`config.mk`:
```
export PLATFORM = ihp-sg13g2
export DESIGN_NAME = fetch_queue
export DESIGN_NICKNAME = d
export VERILOG_FILES = /design/src/rtl/fetch_queue.sv
export SDC_FILE = /design/constraint.sdc
export NUM_CORES = 1
export LEC_CHECK = 0
export BUFFER_PORTS_ARGS = -buffer_cell sg13g2_buf_2
export CAP_MARGIN = 10
export CORE_MARGIN = 20
export CORE_UTILIZATION = 35
export CTS_CLUSTER_DIAMETER = 30
export DETAILED_ROUTE_END_ITERATION = 7
export PLACE_DENSITY = 0.51
export SLEW_MARGIN = 20
export SYNTH_ARGS = -nofsm -noshare
export SYNTH_HDL_FRONTEND = slang
export SYNTH_SLANG_ARGS = --single-unit
```
`constraint.sdc`:
```
create_clock -name clk -period 2.5 [get_ports clk]
set_clock_uncertainty 0.2 [all_clocks]
set_input_delay 0.125 -clock clk [delete_from_list [all_inputs] [get_ports clk]]
set_output_delay 0.125 -clock clk [all_outputs]
set_load 0.01 [all_outputs]
```
`src/rtl/fetch_queue.sv`:
```
// fetch_queue: instruction-fetch stage that sits directly after the program counter.
//
// Each cycle in which it has credit, the block issues a read to a synchronous
// instruction memory with one cycle of read latency. It captures the returned word
// together with its PC into a small FIFO. Decode takes entries from the head of the
// FIFO over a valid/ready handshake. A taken branch (flush) throws away everything
// that has been fetched but not yet consumed.
//
// Ports:
//   clk, reset      rising-edge clock; synchronous active-high reset
//   pc              current PC from the program counter
//   flush           taken branch/jump; drops queued and in-flight work
//   pc_stall        PC must hold this cycle (no fetch issued)
//   imem_addr       instruction-memory address (= pc)
//   imem_req        read request this cycle
//   imem_rdata      read data, valid the cycle after imem_req
//   instr, instr_pc head-of-queue instruction and its PC
//   instr_valid     head entry valid
//   instr_ready     decode accepts the head this cycle
//
// Optional: define FETCH_PERF_EN to add the saturating counters perf_stall_cnt
// and perf_flush_cnt.
module fetch_queue #(
    parameter int unsigned WIDTH = 32,
    parameter int unsigned DEPTH = 4,
    parameter int unsigned AW    = 2
) (
    input  logic             clk,
    input  logic             reset,
    input  logic [WIDTH-1:0] pc,
    input  logic             flush,
    output logic             pc_stall,
    output logic [WIDTH-1:0] imem_addr,
    output logic             imem_req,
    input  logic [WIDTH-1:0] imem_rdata,
    output logic [WIDTH-1:0] instr,
    output logic [WIDTH-1:0] instr_pc,
    output logic             instr_valid,
`ifdef FETCH_PERF_EN
    output logic [31:0]      perf_stall_cnt,
    output logic [31:0]      perf_flush_cnt,
`endif
    input  logic             instr_ready
);

    localparam logic [AW:0] DEPTH_W = (AW + 1)'(DEPTH);
    localparam logic [AW:0] ONE_W   = (AW + 1)'(1);

    logic [WIDTH-1:0] instr_mem [DEPTH];
    logic [WIDTH-1:0] pc_mem    [DEPTH];

    logic [AW-1:0]    wr_ptr_q, rd_ptr_q;
    logic [AW:0]      count_q, count_d;
    logic             inflight_q;
    logic [WIDTH-1:0] inflight_pc_q;
    logic [AW:0]      used;
    logic             enq, deq;

    // An in-flight request already owns a slot, so count it against the credit.
    assign used = count_q + {{AW{1'b0}}, inflight_q};

    always_comb begin
        imem_req    = !reset && !flush && (used < DEPTH_W);
        pc_stall    = !imem_req;
        imem_addr   = pc;
        instr_valid = (count_q != '0);
        instr       = instr_mem[rd_ptr_q];
        instr_pc    = pc_mem[rd_ptr_q];
        enq         = inflight_q && !flush;
        deq         = instr_valid && instr_ready;
    end

    always_comb begin
        count_d = count_q;
        if (enq && !deq) begin
            count_d = count_q + ONE_W;
        end else if (!enq && deq) begin
            count_d = count_q - ONE_W;
        end
        if (flush) begin
            count_d = '0;
        end
    end

    always_ff @(posedge clk) begin
        if (reset) begin
            wr_ptr_q      <= '0;
            rd_ptr_q      <= '0;
            count_q       <= '0;
            inflight_q    <= 1'b0;
            inflight_pc_q <= '0;
            for (int i = 0; i < int'(DEPTH); i++) begin
                instr_mem[i] <= '0;
                pc_mem[i]    <= '0;
            end
        end else begin
            inflight_q    <= imem_req;
            inflight_pc_q <= pc;
            count_q       <= count_d;
            if (flush) begin
                wr_ptr_q <= '0;
                rd_ptr_q <= '0;
            end else begin
                if (enq) begin
                    instr_mem[wr_ptr_q] <= imem_rdata;
                    pc_mem[wr_ptr_q]    <= inflight_pc_q;
                    wr_ptr_q            <= wr_ptr_q + 1'b1;
                end
                if (deq) begin
                    rd_ptr_q <= rd_ptr_q + 1'b1;
                end
            end
        end
    end

`ifdef FETCH_PERF_EN
    always_ff @(posedge clk) begin
        if (reset) begin
            perf_stall_cnt <= '0;
            perf_flush_cnt <= '0;
        end else begin
            if (pc_stall && (perf_stall_cnt != 32'hFFFF_FFFF)) begin
                perf_stall_cnt <= perf_stall_cnt + 32'd1;
            end
            if (flush && (perf_flush_cnt != 32'hFFFF_FFFF)) begin
                perf_flush_cnt <= perf_flush_cnt + 32'd1;
            end
        end
    end
`endif

endmodule

```
Word level (Yosys, flattened, before mapping)
Memory sizes are Yosys's and may differ from the RTL's. A register that Yosys moved wholly into a read port is not among the register bits.
Index checks and enable logic that the tools add are counted.
{ "word_totals": {"reg_bits": 40, "inputBits": 68, "elab_cells": 47, "memories": 2, "ram_bits": 256, "output_inout_bits": 99} }
{ "classes": {"add_sub_neg": 5, "muxes": 18, "order_cmp": 1, "reduce_logical": 16} }
{ "memory_table": {"columns": ["memory", "depth", "width", "rd", "rd_ports_with_merged_regs", "write_ports", "line_no", "source"], "rows": [
  ["instr_mem", 4, 32, 1, 1, 4, "49", "logic [WIDTH-1:0] instr_mem [DEPTH];"],
  ["pc_mem", 4, 32, 1, 1, 4, "50", "logic [WIDTH-1:0] pc_mem [DEPTH];"]
]} }
{ "ops": {"columns": ["cell", "n"], "rows": [
  ["32-bit 2-to-1 mux", 2],
  ["32-bit OR reduction", 2],
  ["2-bit 2-to-1 mux", 6],
  ["1-bit 2-to-1 mux", 8],
  ["1-bit logical AND", 6],
  ["3-bit 2-to-1 mux", 2],
  ["1-bit logical NOT", 5],
  ["2-bit by 1-bit adder with 2-bit output, second input constant", 2],
  ["3-bit by 1-bit adder with 3-bit output", 1],
  ["3-bit by 1-bit adder with 3-bit output, second input constant", 1],
  ["3-bit < comparator, second input constant", 1],
  ["3-bit nonzero test", 1],
  ["3-bit by 1-bit subtractor with 3-bit output, second input constant", 1],
  ["2-bit nonzero test", 1],
  ["2-bit OR reduction", 1]
]} }

Longest topological paths before layout
Gate-level depths: netlist (run 1).
{ "logic_depth": {"ltp_word": 8, "mapped_depth": 7, "depth_no_buf": 4} }

Worst setup path before layout (run 1)
Ideal clock, no wire load.
{ "synth_path": {"kind": "register to output", "start": "register (tool-made name)", "end": "output port instr[0]", "n_path_buf": 2, "t_arrival_ns": 0.838, "path_stages_with_launch": 4, "t_required_ns": 2.175, "setup_slack_ns": 1.337, "path_cell_list": "dfrbpq_1 -> buf_2 -> buf_2 -> mux4_1"} }
{ "synth_rtl": {"columns": ["item", "line_no", "source"], "rows": [
  ["end: declaration", "36", "output logic [WIDTH-1:0] instr,"]
]} }

==> results of run 1 <==
cell families after synthesis:
family,Yosys count,share of synthesized area (%)
DFF,298,57.8
and+or+nand+nor,444,14.2
xor gates and xnor gates,7,0.402
buffers and inverters,201,7.89
muxes,65,9.73
other,1,0.0287
AOI/OAI and AO/OA,262,9.90
critical path, cell delays in order, from the launching register on:
cell and delay [ns]:
dfrbpq_1 0.32, buf_1 0.40, mux4_1 0.37, buf_2 0.12
stage by stage:
stage	hold WS, ns	total power, mW
final	0.0426	17.3
after floorplan	0.0151	6.89
after global routing	0.00131	17.7
after detailed placement	0.0765	7.04
after CTS	0.000297	17.4
after global placement	0.0719	7.03
worst min path at each step:
| stage | slack, ns | startpoint | endpoint | cells past startpoint |
|---|---|---|---|---|
| 3_3_place_gp | 0.07 | pc_mem[3][19]$_DFFE_PP_ | pc_mem[3][19]$_DFFE_PP_ | 2 |
| 6_report | 0.04 | pc[5] | inflight_pc_q[5]$_SDFF_PP0_ | 3 |
| 2_1_floorplan | 0.02 | pc[0] | inflight_pc_q[0]$_SDFF_PP0_ | 1 |
| 4_1_cts | 0.0003 | pc[22] | inflight_pc_q[22]$_SDFF_PP0_ | 3 |
| 5_1_grt | 0.001 | pc[16] | inflight_pc_q[16]$_SDFF_PP0_ | 3 |
| 3_5_place_dp | 0.08 | instr_mem[3][12]$_DFFE_PP_ | instr_mem[3][12]$_DFFE_PP_ | 2 |
power breakdown:
part           switching, mW  internal [mW]  total (mW)
logic                  0.232          0.231       0.463
registers             0.0398           6.56        6.60
clock network           2.50           7.77        10.3
total                   2.77           14.6        17.3
cells in the mapped netlist:
library cell and number:
nand2_1 258, dfrbpq_1 298, nor4_2 3, buf_8 24, and2_1 2, nand2b_1 129
nand3b_1 2, buf_1 57, and4_1 1, buf_4 31, nor4_1 1, xor2_1 2
nor2_1 10, mux2_1 1, mux4_1 64, a22oi_1 64, nand3_1 2, or2_1 1
inv_1 67, or3_1 1, buf_2 22, o21ai_1 192, tiehi 1, a21oi_1 4
a21oi_2 1, xnor2_1 5, a221oi_1 1, nor2b_1 34
layout make-up:
| class | count | area share [%] |
|---|---|---|
| clock inverter | 60 | 1.08 |
| tie | 298 | 5.99 |
| multi-input combinational | 778 | 24.0 |
| clock buffer | 138 | 16.7 |
| sequential | 298 | 40.4 |
| timing repair buffer | 388 | 10.8 |
| inverter | 67 | 1.01 |
per-layer routing:
metal   wire length [um]  GRT usage (%)
Metal3             22900           11.6
Metal2             27800           16.9
Metal5                 0              0
Metal4               252              0
flip-flops by register name (all words and copies together), names as in the netlist, named ones only:
| register | cells |
|---|---|
| count_q | 3 |
| instr_mem | 128 |
| inflight_pc_q | 32 |
| pc_mem | 128 |
| inflight_q | 1 |
| rd_ptr_q | 2 |
| wr_ptr_q | 2 |
==> key figures, run 1 <==
Clock tree
  – Post-CTS sizing: 0
  – Worst-Skew Late Latency: 0.42 ns
  – CTS Buffer Depth: 3
  – CTS tree: built
  – Hold-fix buffers at CTS: 73
  – # H-tree levels: 4
  – # Post-CTS Setup Buffers: 0
  – Num CTS Buffers: roughly 120
  – Clk slew on worst S/H paths: 0.02 ns
  – CTS sink cnt: around 300
  – Clk root buf: buf_8

Placed design
  – Placed Area: 28500 um^2
  – Dpl hpwl: about 38000 um
  – Setup WS pre-CTS: around 0.57 ns
  – IO Port Bufs: 166
  – Global placement routability congestion: 0.521
  – Inst Count DP: 1753

STA
  – Minimum clock period: roughly 2.0 ns
  – RSZ-0062 raised after global routing: false
  – Tightest Pin Transition: 0.427 ns
  – Final worst slack: about 0.54 ns
  – Final setup viols: 0
  – Post-route setup TNS: 0 ns
  – Max transition margin: 83.0%
  – Fmax: 0.511 GHz
  – Final Cycle Share: 78.3%
  – Fin. Hold Viols: 0
  – Max-fanout violation count: 1
  – Final Slew Violations: 0

Floorplan
  – Die Wd: 309 um
  – Io pins: 167
  – Rows: 70
  – Well Taps: 0
  – CORE AREA: 71000 um^2
  – Starting Density: 35.6%
  – Die ar.: 95300 um^2
  – Die Height: 309 um

Run status
  – Violations in the final reports: max-fanout violations
  – Outcome: finished, violations left

Setup path
  – Critical Path Sink: instr_pc[1]
  – R2r setup slk: 0.68 ns
  – CP startpoint kind: flip-flop
  – WP data required: approximately 2.2 ns
  – Worst Setup End Kind: output port
  – Reg-to-reg endpoint: instr_mem[3][16]$_DFFE_PP_
  – CP Class: reg2out
  – Worst-path maximum fanout: 8
  – R2R cell count: 6
  – Data arrival, critical path: between 1.5 and 2 ns
  – Critical R2R Launch: inflight_q$_SDFF_PP0_

Detailed routing
  – Detailed-route via count: 10.3k
  – 1st-iter DRT viols: around 320
  – Final ANT Viol Nets: 0
  – Drt total wl: around 51000 um
  – Vias per cell: 5.06
  – Drt pass-1 iters: 4
  – Remaining DRCs: 0
  – Routed WL per cell: between 20 and 30 um

Synthesis
  – Area contributors post-synth: dfrbpq_1 58%, mux4_1 9.7%, nand2_1 7.4%
  – Avg Inst Size Synth: slightly below 20 um^2
  – Yosys warning count: 1
  – Cell variety after synth: 28
  – Top cell type's share of synthesized area: 57.8%
  – Post-synthesis sequential area ratio: 57.8%
  – Mapped Area: 25300 um^2
  – Synth area leader: dfrbpq_1
  – Mapped Cells: ~1.3k
  – Yosys reg bits: a little under 300

Finish
  – Share of layout cells above drive strength 1: 17.6%
  – Post-Route Utilization: 50.9%
  – Most frequent cells in the layout: 298 x dfrbpq_1, 298 x tiehi, 258 x nand2_1, 192 x o21ai_1, 178 x buf_2
  – Reg area: 14600 um^2
  – Fin nets: 2018
  – Final cell count without fillers: 2027
  – Area of the multi-input gates: 8660 um^2
  – Fill count: ~3.9k
  – Final Cell Area: 36100 um^2
  – Area grow syn2layout: 43.0%
  – # diodes: 0

Global routing
  – Antenna violations before repair: 0
  – Grt total ovfl: 0
  – Largest net degree at the start of global routing: 17
  – First-pass GRT wire length: 77800 um
  – Gr usage total: 7.01%
  – Vias in the first global route: 11.1k

Pwr
  – PwrDens: 480 nW/um^2
  – Pleak: between 2000 and 2500 nW
  – Peak supply drop: 10600 uV

Worst hold path
  – Hold Path Class: in2reg

Flow run
  – Max Cap Violations: 0
Power figures use the tool's default switching activity.
==> run 2: changes to the inputs <==
- ABC_AREA: not set -> 1
- clock period: 2.5 -> 1.9 ns (I/O delays scaled with it)
==> key figures, run 2 <==
Finish
  – Most frequent cells in the layout: 298 x tiehi, 296 x dfrbpq_1, 274 x nand2_1, 207 x buf_2, 196 x o21ai_1
  – Most common cell after layout, fill and taps aside: tiehi
  – Final Cell Area: 37400 um^2 (+3.4%)
  – Area grow syn2layout: 46.8%
  – Fin nets: 2284 (+13%)
  – Top Registers: instr_mem (128), pc_mem (128), inflight_pc_q (32)
  – # diodes: 0 (unchanged)
  – Fill count: 3970 (+0.68%)
  – Share of layout cells above drive strength 1: 20.4% (+2.8 points)

Clock tree
  – CTS Buffer Depth: 3 (unchanged)
  – Worst-Skew Late Latency: 0.41 ns (about the same)
  – Num CTS Buffers: 116 (-2.5%)
  – Clk root buf: buf_8
  – CTS tree: built
  – Clk slew on worst S/H paths: 0.02 ns (about the same)
  – CTS sink cnt: 298 (unchanged)
  – # H-tree levels: 4 (unchanged)

Pwr
  – Flop pwr share: 37.4% (-0.7 points)
  – Clk pwr share: 59.7% (+0.4 points)
  – PwrDens: 620 nW/um^2 (+29%)
  – Switching Share: 16.1% (+0.15 points)
  – Total power: 23.2 mW (+34%)
  – Comb power frac: 2.9% (+0.2 points)
  – Switch Pwr: 3.74 mW (+35%)
  – Peak supply drop: 17200 uV (+63%)
  – Int Pwr: 19.4 mW (+33%)
  – Pleak: 2420 nW (-1.8%)

Global routing
  – First-pass GRT wire length: 86900 um (+12%)
  – Antenna violations before repair: 0 (unchanged)
  – Largest net degree at the start of global routing: 17 (unchanged)
  – Grt total ovfl: 0 (unchanged)
  – Gr usage total: 7.66% (+0.65 points)
  – Vias in the first global route: 12.4k (+12%)

Detailed routing
  – Final ANT Viol Nets: 0 (unchanged)
  – Drt pass-1 iters: 4 (unchanged)
  – Detailed-route via count: 11.6k (+13%)
  – Drt total wl: 56000 um (+9.7%)
  – 1st-iter DRT viols: 441 (+38%)
  – Metal2 Wirelength: 30000 um (+7.6%)
  – Vias per cell: 5.02 (-0.80%)
  – Wire length on Metal4: 751 um (+200%)
  – Routed WL per cell: 24.3 um (-3.3%)
  – Metal3 WL: 25300 um (+10%)
  – Remaining DRCs: 0 (unchanged)

Synthesis
  – Synth area leader: dfrbpq_1
  – Top cell type's share of synthesized area: 57.3% (-0.45 points)
  – Synth Flop Type: dfrbpq_1
  – Yosys warning count: 1 (unchanged)
  – Cell variety after synth: 26 (-7.1%)
  – Yosys reg bits: 298 (unchanged)
  – Mapped Area: 25500 um^2 (+0.78%)
  – Synth cell count leaders: 298 x dfrbpq_1, 274 x nand2_1, 196 x o21ai_1
  – Avg Inst Size Synth: 17.1 um^2 (-14%)
  – Mapped Cells: 1492 (+17%)
  – Post-synthesis sequential area ratio: 57.3% (-0.45 points)
  – Count leader, synth: dfrbpq_1
  – Area contributors post-synth: dfrbpq_1 57%, nand2_1 7.8%, o21ai_1 7.0%

Setup path
  – R2r setup slk: 0.11 ns (-0.57 ns)
  – Critical-path top delay cell: dlygate4sd3_1
  – Buf/Inv on CP: 2 (unchanged)
  – Critical R2R Launch: count_q[0]$_SDFFE_PP0P_
  – Data arrival, critical path: 1.89 ns (+0.26 ns)
  – Worst-path maximum fanout: 4 (-4)
  – Worst Setup End Kind: flip-flop
  – WP data required: 2.00 ns (-0.17 ns)
  – R2R cell count: 9 (+3)
  – CP startpoint kind: flip-flop
  – Reg-to-reg endpoint: count_q[2]$_SDFFE_PP0P_
  – CP Class: reg2reg
  – Critical Path Most Common Cell: nand2_1
  – Max stage delay on crit path: 0.38 ns (-0.02 ns)
  – Crit path max-delay family: buffers and inverters
  – Crit-path cells: nor2_2, nand2_1, nand2_1, nand3_1, nand3_1, nand2_1, dlygate4sd3_1, nor2b_1, dlygate4sd3_1

Worst hold path
  – Hold Path Origin: imem_rdata[15]
  – Hold path cells: 4 (+1)
  – Hold EP: instr_mem[0][15]$_SDFFCE_PN0P_
  – Hold Path Class: in2reg

Placed design
  – Setup WS pre-CTS: 0.122 ns (-0.448 ns)
  – Global placement routability congestion: 0.521 (about the same)
  – Dpl hpwl: 41700 um (+10%)
  – IO Port Bufs: 166 (unchanged)
  – Placed Area: 28900 um^2 (+1.6%)

Floorplan
  – Die ar.: 95900 um^2 (+0.68%)
  – Rows: 70 (unchanged)
  – CORE AREA: 71300 um^2 (+0.36%)
  – Die Wd: 310 um (+0.34%)
  – Io pins: 167 (unchanged)
  – Die Height: 310 um (+0.34%)
  – Starting Density: 35.7% (+0.15 points)
  – Well Taps: 0 (unchanged)

STA
  – Max-fanout violation count: 1 (unchanged)
  – Fmax: 0.558 GHz
  – RSZ-0062 raised after global routing: true
  – Post-route setup TNS: 0 ns (unchanged)
  – Max transition margin: 86.3% (+3.3 points)
  – Final worst slack: 0.107 ns (-0.435 ns)
  – Final setup viols: 0 (unchanged)
  – Final hold slack: 0.0843 ns (+0.0416 ns)
  – Final Cycle Share: between 90% and 100%
  – Final Slew Violations: 0 (unchanged)
  – Minimum clock period: 1.79 ns
  – Fin. Hold Viols: 0 (unchanged)
  – Tightest Pin Transition: 0.343 ns (-0.0835 ns)

Run status
  – Violations in the final reports: max-fanout violations
  – Outcome: finished, violations left

Flow run
  – Max Cap Violations: 0 (unchanged)
[run 2: changes by cell type in the layout (fill, tap and decap cells not counted), moves of 29 or more]
cell / change
inv_1: +73
mux4_1: -64
a21oi_1: +127
nand2_2: +60
nor2_1: +63
mux2_1: +63
dlygate4sd3_1: +29
buf_2: +29
nand2b_1: -128
[run 2: metal layers]
metal   global-route usage, %  share of wire, %  vias to the layer above
Metal5                      0                 0                        -
Metal2                   18.6                53                     5088
Metal4                 0.0485               1.3                        0
Metal3                   12.6                45                      121
Metal1                      -                 -                     6344
[run 2: area by class of cell]
type | count | area [um^2] | area share [%]
clock buffer | 145 | 6210 | 16.6
tie | 298 | 2160 | 5.79
inverter | 143 | 797 | 2.13
clock inverter | 58 | 367 | 0.981
sequential | 298 | 14600 | 39.1
multi-input combinational | 917 | 8510 | 22.8
timing repair buffer | 442 | 4710 | 12.6
[run 2: what timing repair did]
action                     CTS  global route
gates resized for setup     19            25
pin swaps                    0             4
setup buffers                0             2
setup endpoints to repair   62            69
cloned                       0             0
hold endpoints to repair   172             1
hold buffers               104             1
[run 2: power by group through the flow]
| stage | registers, mW | clock network [mW] | logic [mW] |
|---|---|---|---|
| after floorplan | 8.72 | 0 | 0.379 |
| after global placement | 8.73 | 0 | 0.537 |
| after detailed placement | 8.73 | 0 | 0.539 |
| after CTS | 8.67 | 13.9 | 0.665 |
| after global routing | 8.68 | 14.3 | 0.744 |
| final | 8.67 | 13.8 | 0.666 |
[run 2: kinds of logic after synthesis]
group / after synthesis / share of synthesized area (%)
simple gates: 461 / 14.4
compound gates: 391 / 14.4
flops: 298 / 57.3
buf+inv: 276 / 9.19
mux: 64 / 4.56
xor+xnor: 1 / 0.0570
other cells: 1 / 0.0285
[run 2: per-stage QoR]
step,instances,utilization [%]
finish,2301,52.4
global route,2301,52.4
CTS,2298,52.3
detailed placement,1991,40.6
global placement,1991,40.6
floorplan,1789,-
[run 2: worst register-to-register path, delay by kind of cell (launching register included)]
| family | cells | stage delay [ns] |
|---|---|---|
| buf+inv | 2 | 0.74 |
| flops | 1 | 0.19 |
| simple gates | 7 | 0.55 |
[run 2: how the worst max path moves through the flow]
stage | startpoint | end | slack [ns] | depth (start not counted)
floorplan | inflight_q$_SDFF_PP0_ | instr_mem[3][0]$_DFFE_PP_ | 0.67 | 7
global placement | inflight_q$_SDFF_PP0_ | instr_mem[3][23]$_DFFE_PP_ | 0.12 | 7
detailed placement | inflight_q$_SDFF_PP0_ | pc_mem[3][7]$_DFFE_PP_ | 0.12 | 7
CTS | flip-flop | instr_pc[27] | 0.02 | 5
global route | count_q[0]$_SDFFE_PP0P_ | count_q[2]$_SDFFE_PP0P_ | -0.01 | 9
finish | count_q[0]$_SDFFE_PP0P_ | count_q[2]$_SDFFE_PP0P_ | 0.11 | 9
==> run 3: changes to the inputs <==
- BUFFER_PORTS_ARGS: -buffer_cell sg13g2_buf_2 -> -buffer_cell sg13g2_buf_4
==> key figures, run 3 (synthesis gave the netlist of run 2 again) <==
Floorplan
  – CORE AREA: 71300 um^2 (unchanged)
  – Starting Density: 35.7% (unchanged)
  – Io pins: 167 (unchanged)
  – Die Height: 310 um (unchanged)
  – Rows: 70 (unchanged)
  – Well Taps: 0 (unchanged)
  – Die Wd: 310 um (unchanged)
  – Die ar.: 95900 um^2 (unchanged)

Pwr
  – Switching Share: 16.1% (-0.028 points)
  – Switch Pwr: 3.75 mW (+0.25%)
  – Int Pwr: 19.5 mW (+0.46%)
  – Clk pwr share: 59.5% (-0.2 points)
  – Peak supply drop: 15200 uV (-12%)
  – Flop pwr share: 37.3% (about the same)
  – Comb power frac: 3.3% (+0.4 points)
  – Pleak: 2370 nW (-2.0%)
  – PwrDens: 604 nW/um^2 (-2.7%)

Setup path
  – Reg-to-reg endpoint: instr_mem[1][9]$_SDFFCE_PN0P_
  – Critical R2R Launch: wr_ptr_q[0]$_SDFFE_PP0P_
  – CP startpoint kind: primary input
  – R2R cell count: 8 (-1)
  – CP Class: in2reg
  – Data arrival, critical path: 1.87 ns (-0.02 ns)
  – Worst-path maximum fanout: 8 (+4)
  – Worst Setup End Kind: flip-flop
  – WP data required: 1.99 ns (about the same)
  – R2r setup slk: 0.20 ns (+0.09 ns)

Detailed routing
  – Drt pass-1 iters: 4 (unchanged)
  – Final ANT Viol Nets: 0 (unchanged)
  – Remaining DRCs: 0 (unchanged)
  – Drt total wl: 56100 um (+0.28%)
  – Routed WL per cell: 24.2 um (-0.59%)
  – Detailed-route via count: 11.6k (+0.10%)
  – 1st-iter DRT viols: 372 (-16%)
  – Vias per cell: 4.98 (-0.76%)

Global routing
  – Gr usage total: 7.66% (about the same)
  – Grt total ovfl: 0 (unchanged)
  – Largest net degree at the start of global routing: 17 (unchanged)
  – Antenna violations before repair: 0 (unchanged)
  – First-pass GRT wire length: 87200 um (+0.41%)
  – Vias in the first global route: 12.6k (+1.4%)

Finish
  – Most frequent cells in the layout: 298 x tiehi, 297 x dfrbpq_1, 273 x nand2_1, 196 x o21ai_1, 180 x buf_4
  – # diodes: 0 (unchanged)
  – Share of layout cells above drive strength 1: 20.1% (-0.26 points)
  – Area grow syn2layout: 51.5%
  – Fin nets: 2304 (+0.88%)
  – Most common cell after layout, fill and taps aside: tiehi
  – Fill count: 3920 (-1.3%)
  – Top Registers: instr_mem (128), pc_mem (128), inflight_pc_q (32)

Placed design
  – Dpl hpwl: 41700 um (about the same)
  – Global placement routability congestion: 0.523 (+0.31%)
  – IO Port Bufs: 166 (unchanged)

Worst hold path
  – Hold path cells: 3 (-1)
  – Hold Path Class: in2reg
  – Hold Path Origin: pc[3]
  – Hold EP: inflight_pc_q[3]$_SDFF_PP0_

STA
  – Fmax: 0.565 GHz (+1.2%)
  – Minimum clock period: 1.77 ns (-0.0218 ns)
  – Final Cycle Share: 93.2% (-1.1 points)
  – Max-fanout violation count: 1 (unchanged)
  – Max transition margin: 82.2% (-4.1 points)
  – Fin. Hold Viols: 0 (unchanged)
  – Final Slew Violations: 0 (unchanged)
  – Final setup viols: 0 (unchanged)
  – Final hold slack: 0.0343 ns (-0.0500 ns)
  – Tightest Pin Transition: 0.446 ns (+0.103 ns)
  – Post-route setup TNS: 0 ns (unchanged)
  – RSZ-0062 raised after global routing: true

Clock tree
  – Worst-Skew Late Latency: 0.42 ns (about the same)
  – # Post-CTS Setup Buffers: 0 (unchanged)
  – CTS Buffer Depth: 3 (unchanged)
  – Clk root buf: buf_8
  – CTS sink cnt: 298 (unchanged)
  – # H-tree levels: 4 (unchanged)
  – Num CTS Buffers: 120 (+3.4%)
  – CTS tree: built
  – Clk slew on worst S/H paths: 0.02 ns (about the same)

Run status
  – Violations in the final reports: max-fanout violations
  – Outcome: finished, violations left

Flow run
  – Max Cap Violations: 0 (unchanged)
[run 3: final cells by class]
type	instances	area [um^2]	share of cell area, %
flip-flops and latches	298	14600	37.9
repair buffers	458	5900	15.3
inverters	143	791	2.05
tie cells	298	2160	5.61
multi-input cells	917	8510	22.1
clock buffers	145	6210	16.1
clock inverters	62	392	1.02
[run 3: critical path, stage by stage]
cell           delay, ns
dlygate4sd3_1       0.37
buf_4               0.09
nor2_2              0.14
nand2_2             0.19
nor2b_2             0.10
inv_2               0.05
buf_2               0.16
buf_2               0.17
o21ai_1             0.10
dlygate4sd3_1       0.39
[run 3: worst max path at each step]
stage | cells after the start | from | end | slack [ns]
after detailed placement | 7 | reset | instr_mem[2][12]$_SDFFCE_PN0P_ | 0.20
final | 10 | flush | instr_mem[1][9]$_SDFFCE_PN0P_ | 0.13
after floorplan | 7 | inflight_q$_SDFF_PP0_ | instr_mem[3][0]$_DFFE_PP_ | 0.67
after CTS | 7 | flip-flop | instr[30] | 0.01
after global routing | 6 | flip-flop | instr_pc[22] | -0.02
after global placement | 6 | flip-flop | instr[13] | 0.27
[run 3: timing repair]
item	CTS	global route
setup endpoints to repair	58	60
endpoints found under the hold margin	192	0
hold buffers	123	0
gates resized for setup	22	27
pin swaps	1	4
[run 3: power groups by stage]
stage	sequential (mW)	clock (mW)	combinational, mW
2_1_floorplan	8.72	0	0.379
3_3_place_gp	8.73	0	0.603
3_5_place_dp	8.73	0	0.605
4_1_cts	8.67	13.9	0.757
5_1_grt	8.68	14.3	0.836
6_report	8.67	13.8	0.757
[run 3: per-stage QoR]
step / area (um^2) / total power, mW / setup slack (ns) / std cells / util (%)
final: 38600 / 23.3 / 0.129 / 2321 / 54.1
after global routing: 38600 / 23.8 / -0.0223 / 2321 / 54.1
after CTS: 38500 / 23.4 / 0.0115 / 2321 / 54.0
after detailed placement: 29800 / 9.33 / 0.201 / 1991 / 41.9
after global placement: 29800 / 9.33 / 0.268 / 1991 / 41.9
after floorplan: 27600 / 9.09 / 0.669 / 1789 / -
[run 3: metal layers]
| layer | wire, um | global-route usage (%) | up-vias |
|---|---|---|---|
| Metal5 | 0 | 0 | - |
| Metal2 | 30600 | 18.7 | 5061 |
| Metal1 | - | - | 6388 |
| Metal3 | 25000 | 12.5 | 116 |
| Metal4 | 577 | 0 | 0 |
